<file path="config.mk">
export PLATFORM = ihp-sg13g2
export DESIGN_NAME = layer_mem_arbiter_flat
export DESIGN_NICKNAME = d
export VERILOG_FILES = /design/src/rtl/layer_mem_arbiter_if.sv /design/src/rtl/layer_mem_arbiter.sv /design/src/flat_wrapper.sv
export SDC_FILE = /design/constraint.sdc
export NUM_CORES = 1
export LEC_CHECK = 0
export ABC_AREA = 1
export CAP_MARGIN = 20
export CORE_MARGIN = 35
export CORE_UTILIZATION = 59
export CTS_BUF_LIST = sg13g2_buf_8
export CTS_CLUSTER_DIAMETER = 50
export DETAILED_ROUTE_END_ITERATION = 8
export DONT_BUFFER_PORTS = 1
export PLACE_DENSITY_LB_ADDON = 0.08
export SLEW_MARGIN = 15
export SYNTH_ARGS = -nofsm -noshare
export SYNTH_HDL_FRONTEND = slang
export SYNTH_SLANG_ARGS = --single-unit
</file>
<file path="constraint.sdc">
create_clock -name clk -period 1.9 [get_ports clk]
set_input_delay 0.475 -clock clk [delete_from_list [all_inputs] [get_ports clk]]
set_output_delay 0.475 -clock clk [all_outputs]
set_load 0.005 [all_outputs]
</file>
<file path="src/rtl/layer_mem_arbiter_if.sv">
// Bundle for the shared layer-memory port: two requester channels on one side,
// the single memory port on the other.
interface layer_mem_arbiter_if #(
  parameter int AW = 12,
  parameter int DW = 20
);
  // rq_req[i] is a level request and the requester holds we/sel/addr/wdata until
  // rq_gnt[i] rises; the access completes in the grant cycle (no separate ready).
  logic [1:0]    rq_req;
  logic [1:0]    rq_lock;
  logic [1:0]    rq_we;
  logic [2:0]    rq_sel0;
  logic [2:0]    rq_sel1;
  logic [AW-1:0] rq_addr0;
  logic [AW-1:0] rq_addr1;
  logic [DW-1:0] rq_wdata0;
  logic [DW-1:0] rq_wdata1;
  logic [1:0]    rq_gnt;
  logic [DW-1:0] rq_rdata;
  logic [1:0]    rq_rvalid;
  logic          cwr;
  logic          crd;
  logic [2:0]    csel;
  logic [AW-1:0] caddr_wr;
  logic [DW-1:0] cdata_wr;
  logic [AW-1:0] caddr_rd;
  logic [DW-1:0] cdata_rd;

  modport slave (
    input  rq_req, rq_lock, rq_we, rq_sel0, rq_sel1, rq_addr0, rq_addr1,
           rq_wdata0, rq_wdata1, cdata_rd,
    output rq_gnt, rq_rdata, rq_rvalid, cwr, crd, csel, caddr_wr, cdata_wr, caddr_rd
  );

  modport master (
    output rq_req, rq_lock, rq_we, rq_sel0, rq_sel1, rq_addr0, rq_addr1,
           rq_wdata0, rq_wdata1, cdata_rd,
    input  rq_gnt, rq_rdata, rq_rvalid, cwr, crd, csel, caddr_wr, cdata_wr, caddr_rd
  );
endinterface

</file>
<file path="src/rtl/layer_mem_arbiter.sv">
// Round-robin arbiter with burst lock for the shared layer-memory port.
// Grants are combinational from registered state and live requests.
module layer_mem_arbiter #(
  parameter int AW        = 12,
  parameter int DW        = 20,
  parameter int MAX_BURST = 4
) (
  input  logic               clk,
  input  logic               reset,
  layer_mem_arbiter_if.slave bus,
  output logic [1:0]         dbg_state_o
);

  typedef enum logic [1:0] {
    ST_ARB   = 2'd0,
    ST_LOCK0 = 2'd1,
    ST_LOCK1 = 2'd2
  } state_e;

  localparam logic [3:0] MAX_B = 4'(MAX_BURST);

  state_e     state_q, state_d;
  logic       rr_q, rr_d;
  logic [3:0] cnt_q, cnt_d;
  logic [1:0] gnt_raw;
  logic [1:0] gnt;
  logic       arb_win;
  logic       arb_grant;
  logic       owner;
  logic       other;
  logic       g_idx;
  logic       g_any;
  logic       g_we;
  logic [2:0]    g_sel;
  logic [AW-1:0] g_addr;
  logic [DW-1:0] g_wdata;

  always_comb begin
    gnt_raw   = 2'b00;
    state_d   = state_q;
    rr_d      = rr_q;
    cnt_d     = cnt_q;
    arb_grant = 1'b0;
    arb_win   = (bus.rq_req == 2'b11) ? rr_q : bus.rq_req[1];
    owner     = (state_q == ST_LOCK1);
    other     = ~owner;

    case (state_q)
      ST_LOCK0, ST_LOCK1: begin
        // >= keeps the waiter's bound even if the counter ran past the cap while it was idle
        if ((cnt_q >= MAX_B) && bus.rq_req[other]) begin
          gnt_raw[other] = 1'b1;
          rr_d           = owner;
          if (bus.rq_lock[other]) begin
            state_d = other ? ST_LOCK1 : ST_LOCK0;
            cnt_d   = 4'd1;
          end else begin
            state_d = ST_ARB;
            cnt_d   = 4'd0;
          end
        end else if (bus.rq_req[owner]) begin
          gnt_raw[owner] = 1'b1;
          cnt_d          = (cnt_q == 4'hF) ? cnt_q : cnt_q + 4'd1;
          if (!bus.rq_lock[owner]) begin
            state_d = ST_ARB;
            rr_d    = other;
          end
        end else begin
          arb_grant = 1'b1;
        end
      end
      default: arb_grant = 1'b1;
    endcase

    if (arb_grant) begin
      state_d = ST_ARB;
      cnt_d   = 4'd0;
      if (|bus.rq_req) begin
        gnt_raw[arb_win] = 1'b1;
        rr_d             = ~arb_win;
        if (bus.rq_lock[arb_win]) begin
          state_d = arb_win ? ST_LOCK1 : ST_LOCK0;
          cnt_d   = 4'd1;
        end
      end
    end
  end

  always_ff @(posedge clk or negedge reset) begin
    if (!reset) begin
      state_q <= ST_ARB;
      rr_q    <= 1'b0;
      cnt_q   <= 4'd0;
    end else begin
      state_q <= state_d;
      rr_q    <= rr_d;
      cnt_q   <= cnt_d;
    end
  end

  // Reset is applied combinationally so no access leaks out while it is held.
  assign gnt     = gnt_raw & {2{reset}};
  assign g_any   = |gnt;
  assign g_idx   = gnt[1];
  assign g_we    = bus.rq_we[g_idx];
  assign g_sel   = g_idx ? bus.rq_sel1   : bus.rq_sel0;
  assign g_addr  = g_idx ? bus.rq_addr1  : bus.rq_addr0;
  assign g_wdata = g_idx ? bus.rq_wdata1 : bus.rq_wdata0;

  assign bus.rq_gnt    = gnt;
  assign bus.rq_rvalid = gnt & ~bus.rq_we;
  assign bus.rq_rdata  = reset ? bus.cdata_rd : '0;
  assign bus.cwr       = g_any & g_we;
  assign bus.crd       = g_any & ~g_we;
  assign bus.csel      = g_any ? g_sel : 3'b000;
  assign bus.caddr_wr  = (g_any &  g_we) ? g_addr  : '0;
  assign bus.cdata_wr  = (g_any &  g_we) ? g_wdata : '0;
  assign bus.caddr_rd  = (g_any & ~g_we) ? g_addr  : '0;

  assign dbg_state_o = state_q;

endmodule

</file>
<file path="src/flat_wrapper.sv">
// flat-port wrapper written by rule: the top's interface ports become plain ports
module layer_mem_arbiter_flat 
#(
  parameter int AW        = 12,
  parameter int DW        = 20,
  parameter int MAX_BURST = 4
)
  (clk, reset, dbg_state_o, bus_rq_req, bus_rq_lock, bus_rq_we, bus_rq_sel0, bus_rq_sel1, bus_rq_addr0, bus_rq_addr1, bus_rq_wdata0, bus_rq_wdata1, bus_cdata_rd, bus_rq_gnt, bus_rq_rdata, bus_rq_rvalid, bus_cwr, bus_crd, bus_csel, bus_caddr_wr, bus_cdata_wr, bus_caddr_rd);
  layer_mem_arbiter_if #(.AW(AW), .DW(DW)) bus_i ();
  input  logic clk;
  input  logic reset;
  output logic [1:0] dbg_state_o;
  input wire logic [$bits(bus_i.rq_req)-1:0] bus_rq_req;
  input wire logic [$bits(bus_i.rq_lock)-1:0] bus_rq_lock;
  input wire logic [$bits(bus_i.rq_we)-1:0] bus_rq_we;
  input wire logic [$bits(bus_i.rq_sel0)-1:0] bus_rq_sel0;
  input wire logic [$bits(bus_i.rq_sel1)-1:0] bus_rq_sel1;
  input wire logic [$bits(bus_i.rq_addr0)-1:0] bus_rq_addr0;
  input wire logic [$bits(bus_i.rq_addr1)-1:0] bus_rq_addr1;
  input wire logic [$bits(bus_i.rq_wdata0)-1:0] bus_rq_wdata0;
  input wire logic [$bits(bus_i.rq_wdata1)-1:0] bus_rq_wdata1;
  input wire logic [$bits(bus_i.cdata_rd)-1:0] bus_cdata_rd;
  output wire logic [$bits(bus_i.rq_gnt)-1:0] bus_rq_gnt;
  output wire logic [$bits(bus_i.rq_rdata)-1:0] bus_rq_rdata;
  output wire logic [$bits(bus_i.rq_rvalid)-1:0] bus_rq_rvalid;
  output wire logic [$bits(bus_i.cwr)-1:0] bus_cwr;
  output wire logic [$bits(bus_i.crd)-1:0] bus_crd;
  output wire logic [$bits(bus_i.csel)-1:0] bus_csel;
  output wire logic [$bits(bus_i.caddr_wr)-1:0] bus_caddr_wr;
  output wire logic [$bits(bus_i.cdata_wr)-1:0] bus_cdata_wr;
  output wire logic [$bits(bus_i.caddr_rd)-1:0] bus_caddr_rd;
  assign bus_i.rq_req = bus_rq_req;
  assign bus_i.rq_lock = bus_rq_lock;
  assign bus_i.rq_we = bus_rq_we;
  assign bus_i.rq_sel0 = bus_rq_sel0;
  assign bus_i.rq_sel1 = bus_rq_sel1;
  assign bus_i.rq_addr0 = bus_rq_addr0;
  assign bus_i.rq_addr1 = bus_rq_addr1;
  assign bus_i.rq_wdata0 = bus_rq_wdata0;
  assign bus_i.rq_wdata1 = bus_rq_wdata1;
  assign bus_i.cdata_rd = bus_cdata_rd;
  assign bus_rq_gnt = bus_i.rq_gnt;
  assign bus_rq_rdata = bus_i.rq_rdata;
  assign bus_rq_rvalid = bus_i.rq_rvalid;
  assign bus_cwr = bus_i.cwr;
  assign bus_crd = bus_i.crd;
  assign bus_csel = bus_i.csel;
  assign bus_caddr_wr = bus_i.caddr_wr;
  assign bus_cdata_wr = bus_i.cdata_wr;
  assign bus_caddr_rd = bus_i.caddr_rd;
  layer_mem_arbiter #(.AW(AW), .DW(DW), .MAX_BURST(MAX_BURST)) u_core (.clk(clk), .reset(reset), .bus(bus_i), .dbg_state_o(dbg_state_o));
endmodule
</file>
* After elaboration in Yosys (flattened, before gate mapping) *
Cells that the tools add are included.

cells by class
  multiplexer cells = 59
  equality and inequality tests = 6
  bitwise operators = 9
  add/sub/neg operators = 1
  reductions and logical operators = 11
  order comparisons = 8

operator list
  cell                   count
  $mux W20               3
  $mux W12               3
  $mux W2                15
  $mux W1                27
  $mux W4                6
  $lt A1 B2 Y1 const B   4
  $mux W3                2
  $ne A3 B1 Y1 const B   2
  $reduce_and A3 Y1      2
  $reduce_or A2 Y1       3
  $add A4 B1 Y4 const B  1
  $and A2 B2 Y2          2
  $eq A2 B2 Y1 const B   2
  $eq A4 B4 Y1 const B   1
  $ge A4 B3 Y1 const B   1
  $logic_and A1 B1 Y1    4
  $demux W1 S1           3
  $ge A1 B1 Y1 const B   3
  $not A1 Y1             3
  $reduce_bool A3 Y1     1
  $and A1 B1 Y1          2
  $eq A2 B1 Y1 const B   1
  $not A2 Y2             1
  $or A2 B2 Y2           1
  $reduce_bool A2 Y1     1

word-level totals
  input port bits = 98
  logic and storage cells = 97
  register bits after elaboration = 7
  output and inout port bits = 75

* Longest topological paths before layout *
Gate-level depths: netlist of the first run.

  depth after elaboration = 17
  mapped depth = 15
  gate-level depth less buffers = 13

* Least setup slack after synthesis of the first run *
OpenSTA, ideal clock, no wires.

  path kind = input to output
  start = input bus_rq_req[1]
  end = output bus_caddr_wr[0]
  buffers on the path = 2
  arrival = 1411 ps
  cell stages on the path = 11
  required time = 1425 ps
  path slack = 14 ps
  path through = inv_1 a21oi_2 nand3_1 nand4_1 nand2_2 nand2_2 buf_8 nand2_2 nand2_2 buf_8 nor2b_2

on the way
  word-level cells in the longest chain between the ends = 14
  elaborated cells on any way between the ends = 29
  those cells by class = 2 x order compare; 1 x eq/ne; 19 x mux; 3 x bitwise; 4 x reduce/logical

RTL lines
  element                                                                    RTL line                  text
  from (decl)                                                                flat_wrapper.sv:13        input wire logic [$bits(bus_i.rq_req)-1:0] bus_rq_req;
  $eq A2 B2 Y1                                                               layer_mem_arbiter.sv:44   arb_win = (bus.rq_req == 2'b11) ? rr_q : bus.rq_req[1];
  $mux W1                                                                    layer_mem_arbiter.sv:44
  $lt A1 B2 Y1 (implied by the code) / $ge A1 B1 Y1 (equally long branches)  layer_mem_arbiter.sv:79   gnt_raw[arb_win] = 1'b1;
  $logic_and A1 B1 Y1 (implied by the code)                                  layer_mem_arbiter.sv:79
  $mux W1 (implied by the code)                                              layer_mem_arbiter.sv:79
  $demux W1 S1                                                               layer_mem_arbiter.sv:79
  $or A2 B2 Y2 (no source line)                                              --
  $mux W2                                                                    layer_mem_arbiter.sv:78   if (|bus.rq_req) begin
  $mux W2 *                                                                  layer_mem_arbiter.sv:75   if (arb_grant) begin
  $and A2 B2 Y2 *                                                            layer_mem_arbiter.sv:102  assign gnt = gnt_raw & {2{reset}};
  $mux W1 (implied by the code) (2 in a row)                                 layer_mem_arbiter.sv:105  assign g_we = bus.rq_we[g_idx];
  $and A1 B1 Y1                                                              layer_mem_arbiter.sv:116  assign bus.caddr_wr = (g_any & g_we) ? g_addr : '0;
  $mux W12 *                                                                 layer_mem_arbiter.sv:116
  to (decl)                                                                  flat_wrapper.sv:29        output wire logic [$bits(bus_i.caddr_wr)-1:0] bus_caddr_wr;

Mark *: on every way between the ends. The rest lies on a longest branch, timed or not. The select of a mux whose other input is x is not followed.

* Worst setup path in the final report of the first run *
  start = input bus_rq_req[1]
  end = output bus_cdata_wr[0]

on the way
  word-level cells in the longest chain between the ends = 14
  elaborated cells on any way between the ends = 29
  those cells by class = 2 x order compare; 1 x eq/ne; 19 x mux; 3 x bitwise; 4 x reduce/logical

RTL lines
  element                                                                    RTL line                  text
  $eq A2 B2 Y1                                                               layer_mem_arbiter.sv:44
  $mux W1                                                                    layer_mem_arbiter.sv:44
  $lt A1 B2 Y1 (implied by the code) / $ge A1 B1 Y1 (equally long branches)  layer_mem_arbiter.sv:79
  $logic_and A1 B1 Y1 (implied by the code)                                  layer_mem_arbiter.sv:79
  $mux W1 (implied by the code)                                              layer_mem_arbiter.sv:79
  $demux W1 S1                                                               layer_mem_arbiter.sv:79
  $or A2 B2 Y2 (no source line)                                              --
  $mux W2                                                                    layer_mem_arbiter.sv:78
  $mux W2 *                                                                  layer_mem_arbiter.sv:75
  $and A2 B2 Y2 *                                                            layer_mem_arbiter.sv:102
  $mux W1 (implied by the code) (2 in a row)                                 layer_mem_arbiter.sv:105
  $and A1 B1 Y1                                                              layer_mem_arbiter.sv:117  assign bus.cdata_wr = (g_any & g_we) ? g_wdata : '0;
  $mux W20 *                                                                 layer_mem_arbiter.sv:117
  to (decl)                                                                  flat_wrapper.sv:30        output wire logic [$bits(bus_i.cdata_wr)-1:0] bus_cdata_wr;

Marked as above.

==> impl_results.md, run 1 <==
- Routed len/inst: between 30 and 40 µm
- # nets final: between 400 and 500
- Syn Nets: slightly below 400
- Setup Skew: 0.3166 ps
- Fmax: roughly 500 MHz
- PwrDens: 256.8 nW/µm²
- Flop pwr share: 0.253
- Compound-gate portion of the synthesized area: 0.06071
- Final critical-path setup slack: -104.1 ps
- Fill cell count: 197
- CTS max path bufs: 2
- Dpl cell area: between 3000 and 4000 µm²
- Max transition margin: 0.9360
- Buf/Inv on CP: 5
- RePlAce Congestion: around 0.64
- Worst-Margin Slew: about 160 ps
- Max incr delay on CP: about 130 ps
- Largest net degree at the start of global routing: 33
- First-pass GRT wire length: around 15 mm
- Switching Share: 0.3224
- Drc violations: 0
- # setup viols final: 50
- Period utilization: 1.055
- Drt first-iter violations: 151
- Dpl hpwl: just over 10 mm
- Cell Int Power: around 640 µW
- Hold WC Path Type: register to register
- Largest family of logic cells by synthesized area: simple AND/OR/NAND/NOR gates
- Most common cell after layout, fill and taps aside: nand2_1
- Initial Util: 0.6276
- Latest clock arrival within the worst-skew pair: ~120 ps
- CTS Root Cell: buf_8
- Clk sinks: 7
- Well Taps: 0
- Share of the yosys chip area belonging to registers: 0.1248
- Ant diodes: 0
- Combinational power share: 0.580
- Crit path required time: ~1400 ps
- RSZ-0062 raised after global routing: true
- Critical Path Fanout Max: 7
- Dpl cells: 320
- Synthesized instance count: 290
- Post-synthesis area per instance: 9.479 µm²
- Avg Vias per Cell: 5.317
- Reg area: 346.6 µm²
- Share of cells above drive strength 1: 0.3194
- Fin. Hold Viols: 0
- Multi-input gate area: 2079 µm²
- Failing checks: negative setup slack
- Overflow after GRT: 0
- Most frequent cells in the layout: nand2_1 (121), buf_1 (49), nor2b_2 (44)
- Simple-gate share of the synthesized area: 0.6423
- Pre-antenna DRT Iters: 5
- Initial antenna violation count: 0
- Routed via count: ~1900
- Crit-path most repeated cell: nand2_1
- CP endpoint kind: output port
- Number of buffers added on ports: 0
- Antenna-violating nets left: 0
- CP arrival: 1530 ps
- Synth Register Bits: 7
- Num CTS Buffers: 3
- Horiz. Die Dim: ~140 µm
- Synth Cell Area: 2749 µm²
- Final Cell Area: around 3700 µm²
- Max Cap Violations: 0
- Xor-xnor portion of the synthesized cell area: 0.005281
- Routed wire length: roughly 12 mm
- Post-synthesis mux area share: 0
- Min Tclk post-route: between 2000 and 2500 ps
- Core area: 4380 µm²
- Pleak: roughly 75 nW
- Final Slew Violations: 0
- Tot GR Track Use: 0.07764
- Critical-path cell list: inv_8, a21oi_2, nand3_1, buf_1, nand2_1, nand2_2, buf_2, a21oi_2, buf_8, buf_2, nand2_1, nand2_1, nor2b_2
- Slowest CP cell: a21oi_2
- Switch Pwr: a little over 300 µW
- Number of global-route vias before repair: 1803
- Clock share of power: 0.167
- Die Area: about 19000 µm²
- Clock transition at path regs: 20 ps
- Worst path top cell family by delay: simple AND/OR/NAND/NOR gates
- Area Overhead vs Synth: 34.46%
- Peak supply drop: ~2400 µV
- Row cnt: 17
- IO Count: ~170
- Distinct cells, synth: 22
- Htree depth: 1
- CP startpoint kind: input port
- Final Non-Filler Cells: between 300 and 400
- Max-fanout violation count: 0
- CP Class: input port to output port
- Status: finished with violations
- CTS tree: done
- Die Y: roughly 140 µm
- Ys Warns: 1
worst paths after layout:
check	from	to	slack, ps	cells after the start
max in group asynchronous	reset	u_core.cnt_q[2]	1430	0
setup reg to reg	u_core.dbg_state_o[0]	u_core.cnt_q[0]	30	22
hold reg to reg	u_core.dbg_state_o[1]	u_core.dbg_state_o[0]	300	1
min in group asynchronous	reset	u_core.dbg_state_o[1]	450	0
hold / removal	u_core.dbg_state_o[1]	u_core.dbg_state_o[0]	300	1
setup / recovery	bus_rq_req[1]	bus_cdata_wr[0]	-100	13
cell families (layout without fill, tap and decap cells):
family / after synthesis / after routing
DFF: 7 / 7
buffers and inverters: 56 / 126
and+or+nand+nor: 209 / 209
xor gates and xnor gates: 1 / 1
AOI/OAI and AO/OA: 17 / 17
power groups by stage:
stage          clock [mW]  combinational (mW)  sequential (mW)
5_1_grt             0.167               0.595            0.242
3_3_place_gp            0               0.423            0.239
4_1_cts             0.161               0.483            0.238
6_report            0.159               0.550            0.240
3_5_place_dp            0               0.430            0.239
2_1_floorplan           0               0.309            0.236
per-layer routing:
metal   track usage  vias to the layer above  routed length [µm]
Metal1            -                     1002                   -
Metal2       0.1602                      832                5146
Metal5            0                        -                   0
Metal3       0.1501                       80                6486
Metal4            0                        0                 685
sequential cells by signal, summed over array words and instances, names as in the netlist:
| name | flops |
|---|---|
| u_core.cnt_q | 4 |
| u_core.dbg_state_o | 2 |
| u_core.rr_q | 1 |
area by class of cell:
type,instances,share of cell area
timing repair buffer,80,0.2538
sequential,7,0.09377
inverter,42,0.06922
clock inverter,1,0.001473
clock buffer,3,0.01915
multi-input combinational,227,0.5626
cells in the mapped netlist (all sizes together):
cell | instances | area [µm²]
nand4 | 2 | 21.77
o21ai | 5 | 45.36
xnor2 | 1 | 14.52
nor2 | 4 | 29.03
a22oi | 1 | 10.85
dfrbpq | 7 | 342.9
nand2b | 2 | 18.14
nand2 | 146 | 1089
buf | 14 | 223.2
nand3 | 8 | 72.58
inv | 42 | 235.9
nor3 | 2 | 18.14
a21oi | 11 | 110.7
nand3b | 1 | 12.70
nor2b | 44 | 504.4
through the flow:
step	utilization	power, mW	setup TNS [ps]	worst slack [ps]	hold slack, ps
6_report	0.8438	0.9490	-3625	-104.1	295.7
5_1_grt	0.8438	1.004	-8675	-205.1	319.9
4_1_cts	0.7751	0.8821	-5.090	-5.090	304.4
3_5_place_dp	0.6968	0.6687	-2740	-89.49	298.4
3_3_place_gp	0.6968	0.6616	-568.5	-39.90	301.7
2_1_floorplan	-	0.5450	0	14.34	280.4
worst reg2reg max path, stage by stage (launching register included):
cell      delay, ps
dfrbpq_2        190
inv_2            30
nand2_2          90
a21oi_2          90
nand3_1         100
buf_1            80
buf_2            70
nand3_1          50
nand2b_1        100
buf_2            90
buf_1            60
buf_1            70
buf_1            70
buf_1            60
buf_1            60
buf_1            60
buf_1            60
buf_1            60
buf_1            70
buf_2            80
nand2_2          50
nand2_2          40
nand4_1          80
repair_timing:
action / 4_1_cts / 5_1_grt
setup endpoints to repair: 49 / 52
gates resized for setup: 26 / 44
setup buffers: 21 / 17
pin swaps: 6 / 12
hold buffers: 0 / 0
No activity file was read; power rests on OpenSTA's default activity.
==> inputs of run 2 (changes only) <==
--- a/config.mk
+++ b/config.mk
@@ -7,7 +7,7 @@
 export LEC_CHECK = 0
 export ABC_AREA = 1
 export CAP_MARGIN = 20
-export CORE_MARGIN = 35
+export CORE_MARGIN = 22
 export CORE_UTILIZATION = 59
 export CTS_BUF_LIST = sg13g2_buf_8
 export CTS_CLUSTER_DIAMETER = 50
==> run 2 against run 1 <==
- the run still ends with negative setup slack unresolved
- setup slack better by 79 ps
- sequential power about the same
- design area down 4.7%
- combinational power down 5.1%
- flip-flop and latch count unchanged
- routed wire length down 21%
- die area down 34%
- hold slack better by 10 ps
- global-route usage up 2.0 points
- clock power up 3%
- sequential share of layout area up 0.41 points
- clock skew up 1.8 ps
- critical path type unchanged
- highest routed layer unchanged
==> impl_results.md, run 2 (synthesis results as in run 1) <==
- RePlAce Congestion: 0.6452
- Ant diodes: 0
- PwrDens: 262.5 nW/µm²
- Pre-CTS setup slack: -71.72 ps
- Routed wire length: 9.693 mm
- Worst hold path cell count: 1
- Crit-path most repeated cell: nand2_2
- Max-fanout violation count: 0
- CTS Root Cell: buf_8
- Final hold slack: a little over 300 ps
- Final critical-path setup slack: -25.03 ps
- Routed len/inst: 29.37 µm
- Crit path required time: approximately 1400 ps
- Max Cap Violations: 0
- Share of cells above drive strength 1: 0.3121
- Number of buffers added on ports: 0
- Num CTS Buffers: 3
- Critical-path cell list: inv_8, a21oi_2, nand3_1, nand4_1, nand2_2, nand2_2, buf_8, nand2_2, nand2_2, nand2_2, buf_8, nor2b_2
- Hold WC Path Type: register to register
- CP startpoint kind: input port
- Dpl hpwl: ~8 mm
- Antenna-violating nets left: 0
- Slowest CP cell: nand3_1
- Largest net degree at the start of global routing: 33
- Latest clock arrival within the worst-skew pair: roughly 120 ps
- Clk sinks: 7
- Horiz. Die Dim: about 110 µm
- Critical Path Fanout Max: 6
- Setup Total Neg Slack: -518.7 ps
- Cts hold-fix bufs: 0
- RSZ-0062 raised after global routing: true
- Reg2reg path depth: 10
- Htree depth: 1
- Max transition margin: 0.9184
- Area Overhead vs Synth: 28.12%
- Core area: between 4000 and 5000 µm²
- CTS tree: done
- Max incr delay on CP: 150 ps
- Final core utilization: 0.8041
- Tot GR Track Use: 0.09762
- Initial Util: 0.6276
- Failing checks: negative setup slack
- Well Taps: 0
- Period utilization: 1.013
- Clock transition at path regs: ~20 ps
- IO Count: 173
- Final Slew Violations: 0
- Drc violations: 0
- CP endpoint kind: output port
- Avg Vias per Cell: roughly 5.4
- Initial antenna violation count: 0
- Dpl cells: about 310
- Routed via count: 1776
- # setup viols final: roughly 40
- Status: finished with violations
- First-pass GRT wire length: roughly 13 mm
- Fmax: 519.5 MHz
- # nets final: between 400 and 500
- Pre-antenna DRT Iters: 4
- CP Class: input port to output port
- Power consumption: 924.4 µW
- CP arrival: between 1000 and 1500 ps
- Number of global-route vias before repair: roughly 1700
- Final Non-Filler Cells: 330
- Fill cell count: ~210
- Overflow after GRT: 0
- Dpl cell area: a little under 3000 µm²
- Final Cell Area: 3522 µm²
- Row cnt: 17
- Drt first-iter violations: approximately 130
- CTS max path bufs: 2
- Pleak: 83.08 nW
- Fin. Hold Viols: 0
- Max reg flops: 4
- Peak supply drop: roughly 4000 µV
- Die Area: 12600 µm²
- Most common cell after layout, fill and taps aside: nand2_1
- Most flops, register: u_core.cnt_q
- Most frequent cells in the layout: nand2_1 (127), nor2b_2 (44), inv_1 (36)
- Min Tclk post-route: roughly 1900 ps
- Setup Skew: between 2 and 2.5 ps
- Die Y: roughly 110 µm
- Worst-Margin Slew: ~200 ps
run 2: cell count changes in the layout (fill, tap and decap cells not counted), moves of 2 or more:
cell     previous run  this run
nand2_1           121       127
buf_1              49        26
inv_1              38        36
buf_2              12         5
buf_16              2         5
buf_8              18        15
nand2_2            25        19
run 2: path summary, 6_finish.rpt:
kind | start | end | slack (ps)
min in group asynchronous | reset | u_core.dbg_state_o[1] | 450
max reg2reg | u_core.dbg_state_o[0] | u_core.cnt_q[0] | 630
max | bus_rq_req[1] | bus_caddr_rd[11] | -30
max in group asynchronous | reset | u_core.cnt_q[2] | 1430
min reg2reg | u_core.dbg_state_o[1] | u_core.dbg_state_o[0] | 310
min | u_core.dbg_state_o[1] | u_core.dbg_state_o[0] | 310
run 2: cell type report:
cell class                 count  area, µm²  area share
clock buffer                   3      70.76     0.02009
clock inverter                 1      5.443    0.001546
inverter                      42      270.3     0.07676
multi-input combinational    227       2058      0.5842
sequential                     7      344.7     0.09789
timing repair buffer          50      772.9      0.2195
run 2: worst max-delay path: cells and delay by family:
kind	cells	cell delay, ps
compound gates	1	80
simple gates	8	670
buf+inv	3	220
run 2: what timing repair did:
action	CTS	global route
setup endpoints to repair	47	50
setup buffers	11	4
pin swaps	10	8
resized for setup	37	29
run 2: power by group:
part	switching [mW]	total, mW	internal [mW]
Clock	0.0459	0.163	0.117
Combinational	0.234	0.522	0.288
Sequential	0.0121	0.239	0.227
run 2: routing by layer:
layer,wire length (µm),GRT usage
Metal2,4621,0.2245
Metal3,4883,0.1721
Metal4,189,0
Metal5,0,0
==> inputs of run 3 (changes only) <==
==> constraint.sdc (replaced) <==
create_clock -name clk -period 1.8 [get_ports clk]
set_input_delay 0.45 -clock clk [delete_from_list [all_inputs] [get_ports clk]]
set_output_delay 0.45 -clock clk [all_outputs]
set_load 0.005 [all_outputs]
==> run 3 against run 2 <==
- hold slack lost 15 ps
- clock power rose by 6%
- final cell count grew 7.0%
- routed wire length rose by 3.8%
- setup slack worse by 120 ps
- via count rose by 8.0%
- the run still ends with negative setup slack unresolved
- die area unchanged
- clock skew rose by 0.67 ps
==> impl_results.md, run 3 (synthesis results as in run 1) <==
- PwrDens: roughly 270 nW/µm²
- RSZ-0062 raised after global routing: true
- Worst-Margin Slew: 207.0 ps
- Status: finished with violations
- CTS max path bufs: 2
- Dpl cell area: roughly 3000 µm²
- Antenna-violating nets left: 0
- Clk sinks: 7
- Tot GR Track Use: 0.09969
- Fin. Hold Viols: 0
- Routed via count: 1918
- Setup Skew: about 2.8 ps
- Clock share of power: 0.176
- Ant diodes: 0
- Cell Int Power: between 600 and 700 µW
- CP arrival: 1500 ps
- Well Taps: 0
- # setup viols final: approximately 50
- Slowest CP cell: dfrbpq_2
- IO Count: 173
- Horiz. Die Dim: 112.3 µm
- Failing checks: negative setup slack
- Max transition margin: 0.9175
- Critical Path Fanout Max: 7
- Peak supply drop: just over 5000 µV
- CTS Root Cell: buf_8
- Min Tclk post-route: approximately 1900 ps
- Period utilization: 1.082
- Hold WC Path Type: register to register
- Combinational power share: 0.565
- Latest clock arrival within the worst-skew pair: roughly 120 ps
- Die Area: roughly 13000 µm²
- Flop pwr share: 0.258
- Most frequent cells in the layout: nand2_1 (132), buf_1 (49), nor2b_2 (44)
- Row cnt: 17
- First-pass GRT wire length: approximately 13 mm
- Max incr delay on CP: around 190 ps
- Fmax: slightly above 500 MHz
- Max-fanout violation count: 0
- Clock transition at path regs: roughly 20 ps
- Most flops, register: u_core.cnt_q
- CP endpoint kind: output port
- Reg area: approximately 350 µm²
- Crit-path most repeated cell: nand2_2
- RePlAce Congestion: ~0.63
- Routed wire length: 10.06 mm
- Number of buffers added on ports: 0
- Multi-input gate area: between 2000 and 2500 µm²
- Pleak: 76.31 nW
- Crit path required time: ~1400 ps
- Final Cell Area: approximately 3600 µm²
- Setup Total Neg Slack: -5951 ps
- Final Slew Violations: 0
- Critical-path cell list: inv_2, nand2_2, buf_1, nand2_1, nand3_1, buf_1, nand4_1, nand2_2, nand2_2, buf_2, buf_8, nand2_1, nand2_2, nor2b_2
- Most common cell after layout, fill and taps aside: nand2_1
- Share of cells above drive strength 1: 0.2890
- Largest net degree at the start of global routing: 33
- Cts hold-fix bufs: 0
- Final hold slack: 291.3 ps
- Switch Pwr: around 310 µW
- Number of global-route vias before repair: between 1500 and 2000
- Final critical-path setup slack: -148.4 ps
- Routed len/inst: between 20 and 30 µm
- Initial Util: 0.6276
- Pre-antenna DRT Iters: 4
- CTS tree: done
- Pre-CTS setup slack: -78.51 ps
- Max reg flops: 4
- Drc violations: 0
- Avg Vias per Cell: roughly 5.4
- Area Overhead vs Synth: 30.43%
- Initial antenna violation count: 0
- Overflow after GRT: 0
- Drt first-iter violations: about 170
- Max Cap Violations: 0
- Die Y: 112.3 µm
- # nets final: between 400 and 500
- Switching Share: 0.3201
- CP Class: register to output port
- Htree depth: 1
- CP startpoint kind: register
- Num CTS Buffers: 3
- Dpl hpwl: just under 8 mm
- Fill cell count: about 210
- Core area: 4380 µm²
run 3: changes by cell type in the layout (fill, tap and decap cells not counted), moves of 2 or more:
cell	previous run	this run
buf_1	26	49
buf_16	5	2
buf_4	2	4
inv_2	3	6
nand2_1	127	132
nand2_2	19	14
run 3: what timing repair did:
item,CTS,global route
resized for setup,37,14
gates cloned,0,0
endpoints found under the setup margin,49,57
pin swaps,6,7
setup buffers,16,25
run 3: final cells by class:
| class | instances | area share |
|---|---|---|
| clock buffer | 3 | 0.01974 |
| multi-input combinational | 227 | 0.5714 |
| inverter | 42 | 0.07186 |
| clock inverter | 1 | 0.001518 |
| timing repair buffer | 73 | 0.2389 |
| sequential | 7 | 0.09666 |
run 3: power groups by stage:
stage | Combinational [mW] | Clock, mW | Sequential (mW)
3_5_place_dp | 0.423 | 0 | 0.252
6_report | 0.551 | 0.172 | 0.252
2_1_floorplan | 0.327 | 0 | 0.249
4_1_cts | 0.502 | 0.172 | 0.252
5_1_grt | 0.590 | 0.183 | 0.254
3_3_place_gp | 0.417 | 0 | 0.252
run 3: per-layer routing:
layer   vias up  GRT usage  wire length (µm)
Metal1      986          -                 -
Metal2      858     0.2481              4828
Metal3       74     0.1617              4810
Metal4        0          0               419
Metal5        -          0                 0
run 3: through the flow:
step | util | power, mW | cells
final | 0.8186 | 0.9746 | 353
after global placement | 0.6835 | 0.6694 | 316
after detailed placement | 0.6835 | 0.6744 | 316
after global routing | 0.8186 | 1.027 | 353
after floorplan | - | 0.5759 | 290
after CTS | 0.7734 | 0.9258 | 336
run 3: worst max-delay path, delay by kind of cell, from the launching register on:
family	cells	cell delay (ps)
AND/OR/NAND/NOR	9	790
flip-flops	1	190
buffers and inverters	5	390
run 3: path summary, 6_finish.rpt:
kind,start,endpoint,slack (ps),cells after the start
worst min register to register,u_core.dbg_state_o[1],u_core.dbg_state_o[0],290,1
max in group asynchronous,reset,u_core.cnt_q[0],1350,0
worst max-delay path,u_core.dbg_state_o[0],bus_caddr_rd[11],-150,14
min in group asynchronous,reset,u_core.cnt_q[1],430,0
worst max register to register,u_core.dbg_state_o[0],u_core.dbg_state_o[1],50,19
worst min-delay path,u_core.dbg_state_o[1],u_core.dbg_state_o[0],290,1
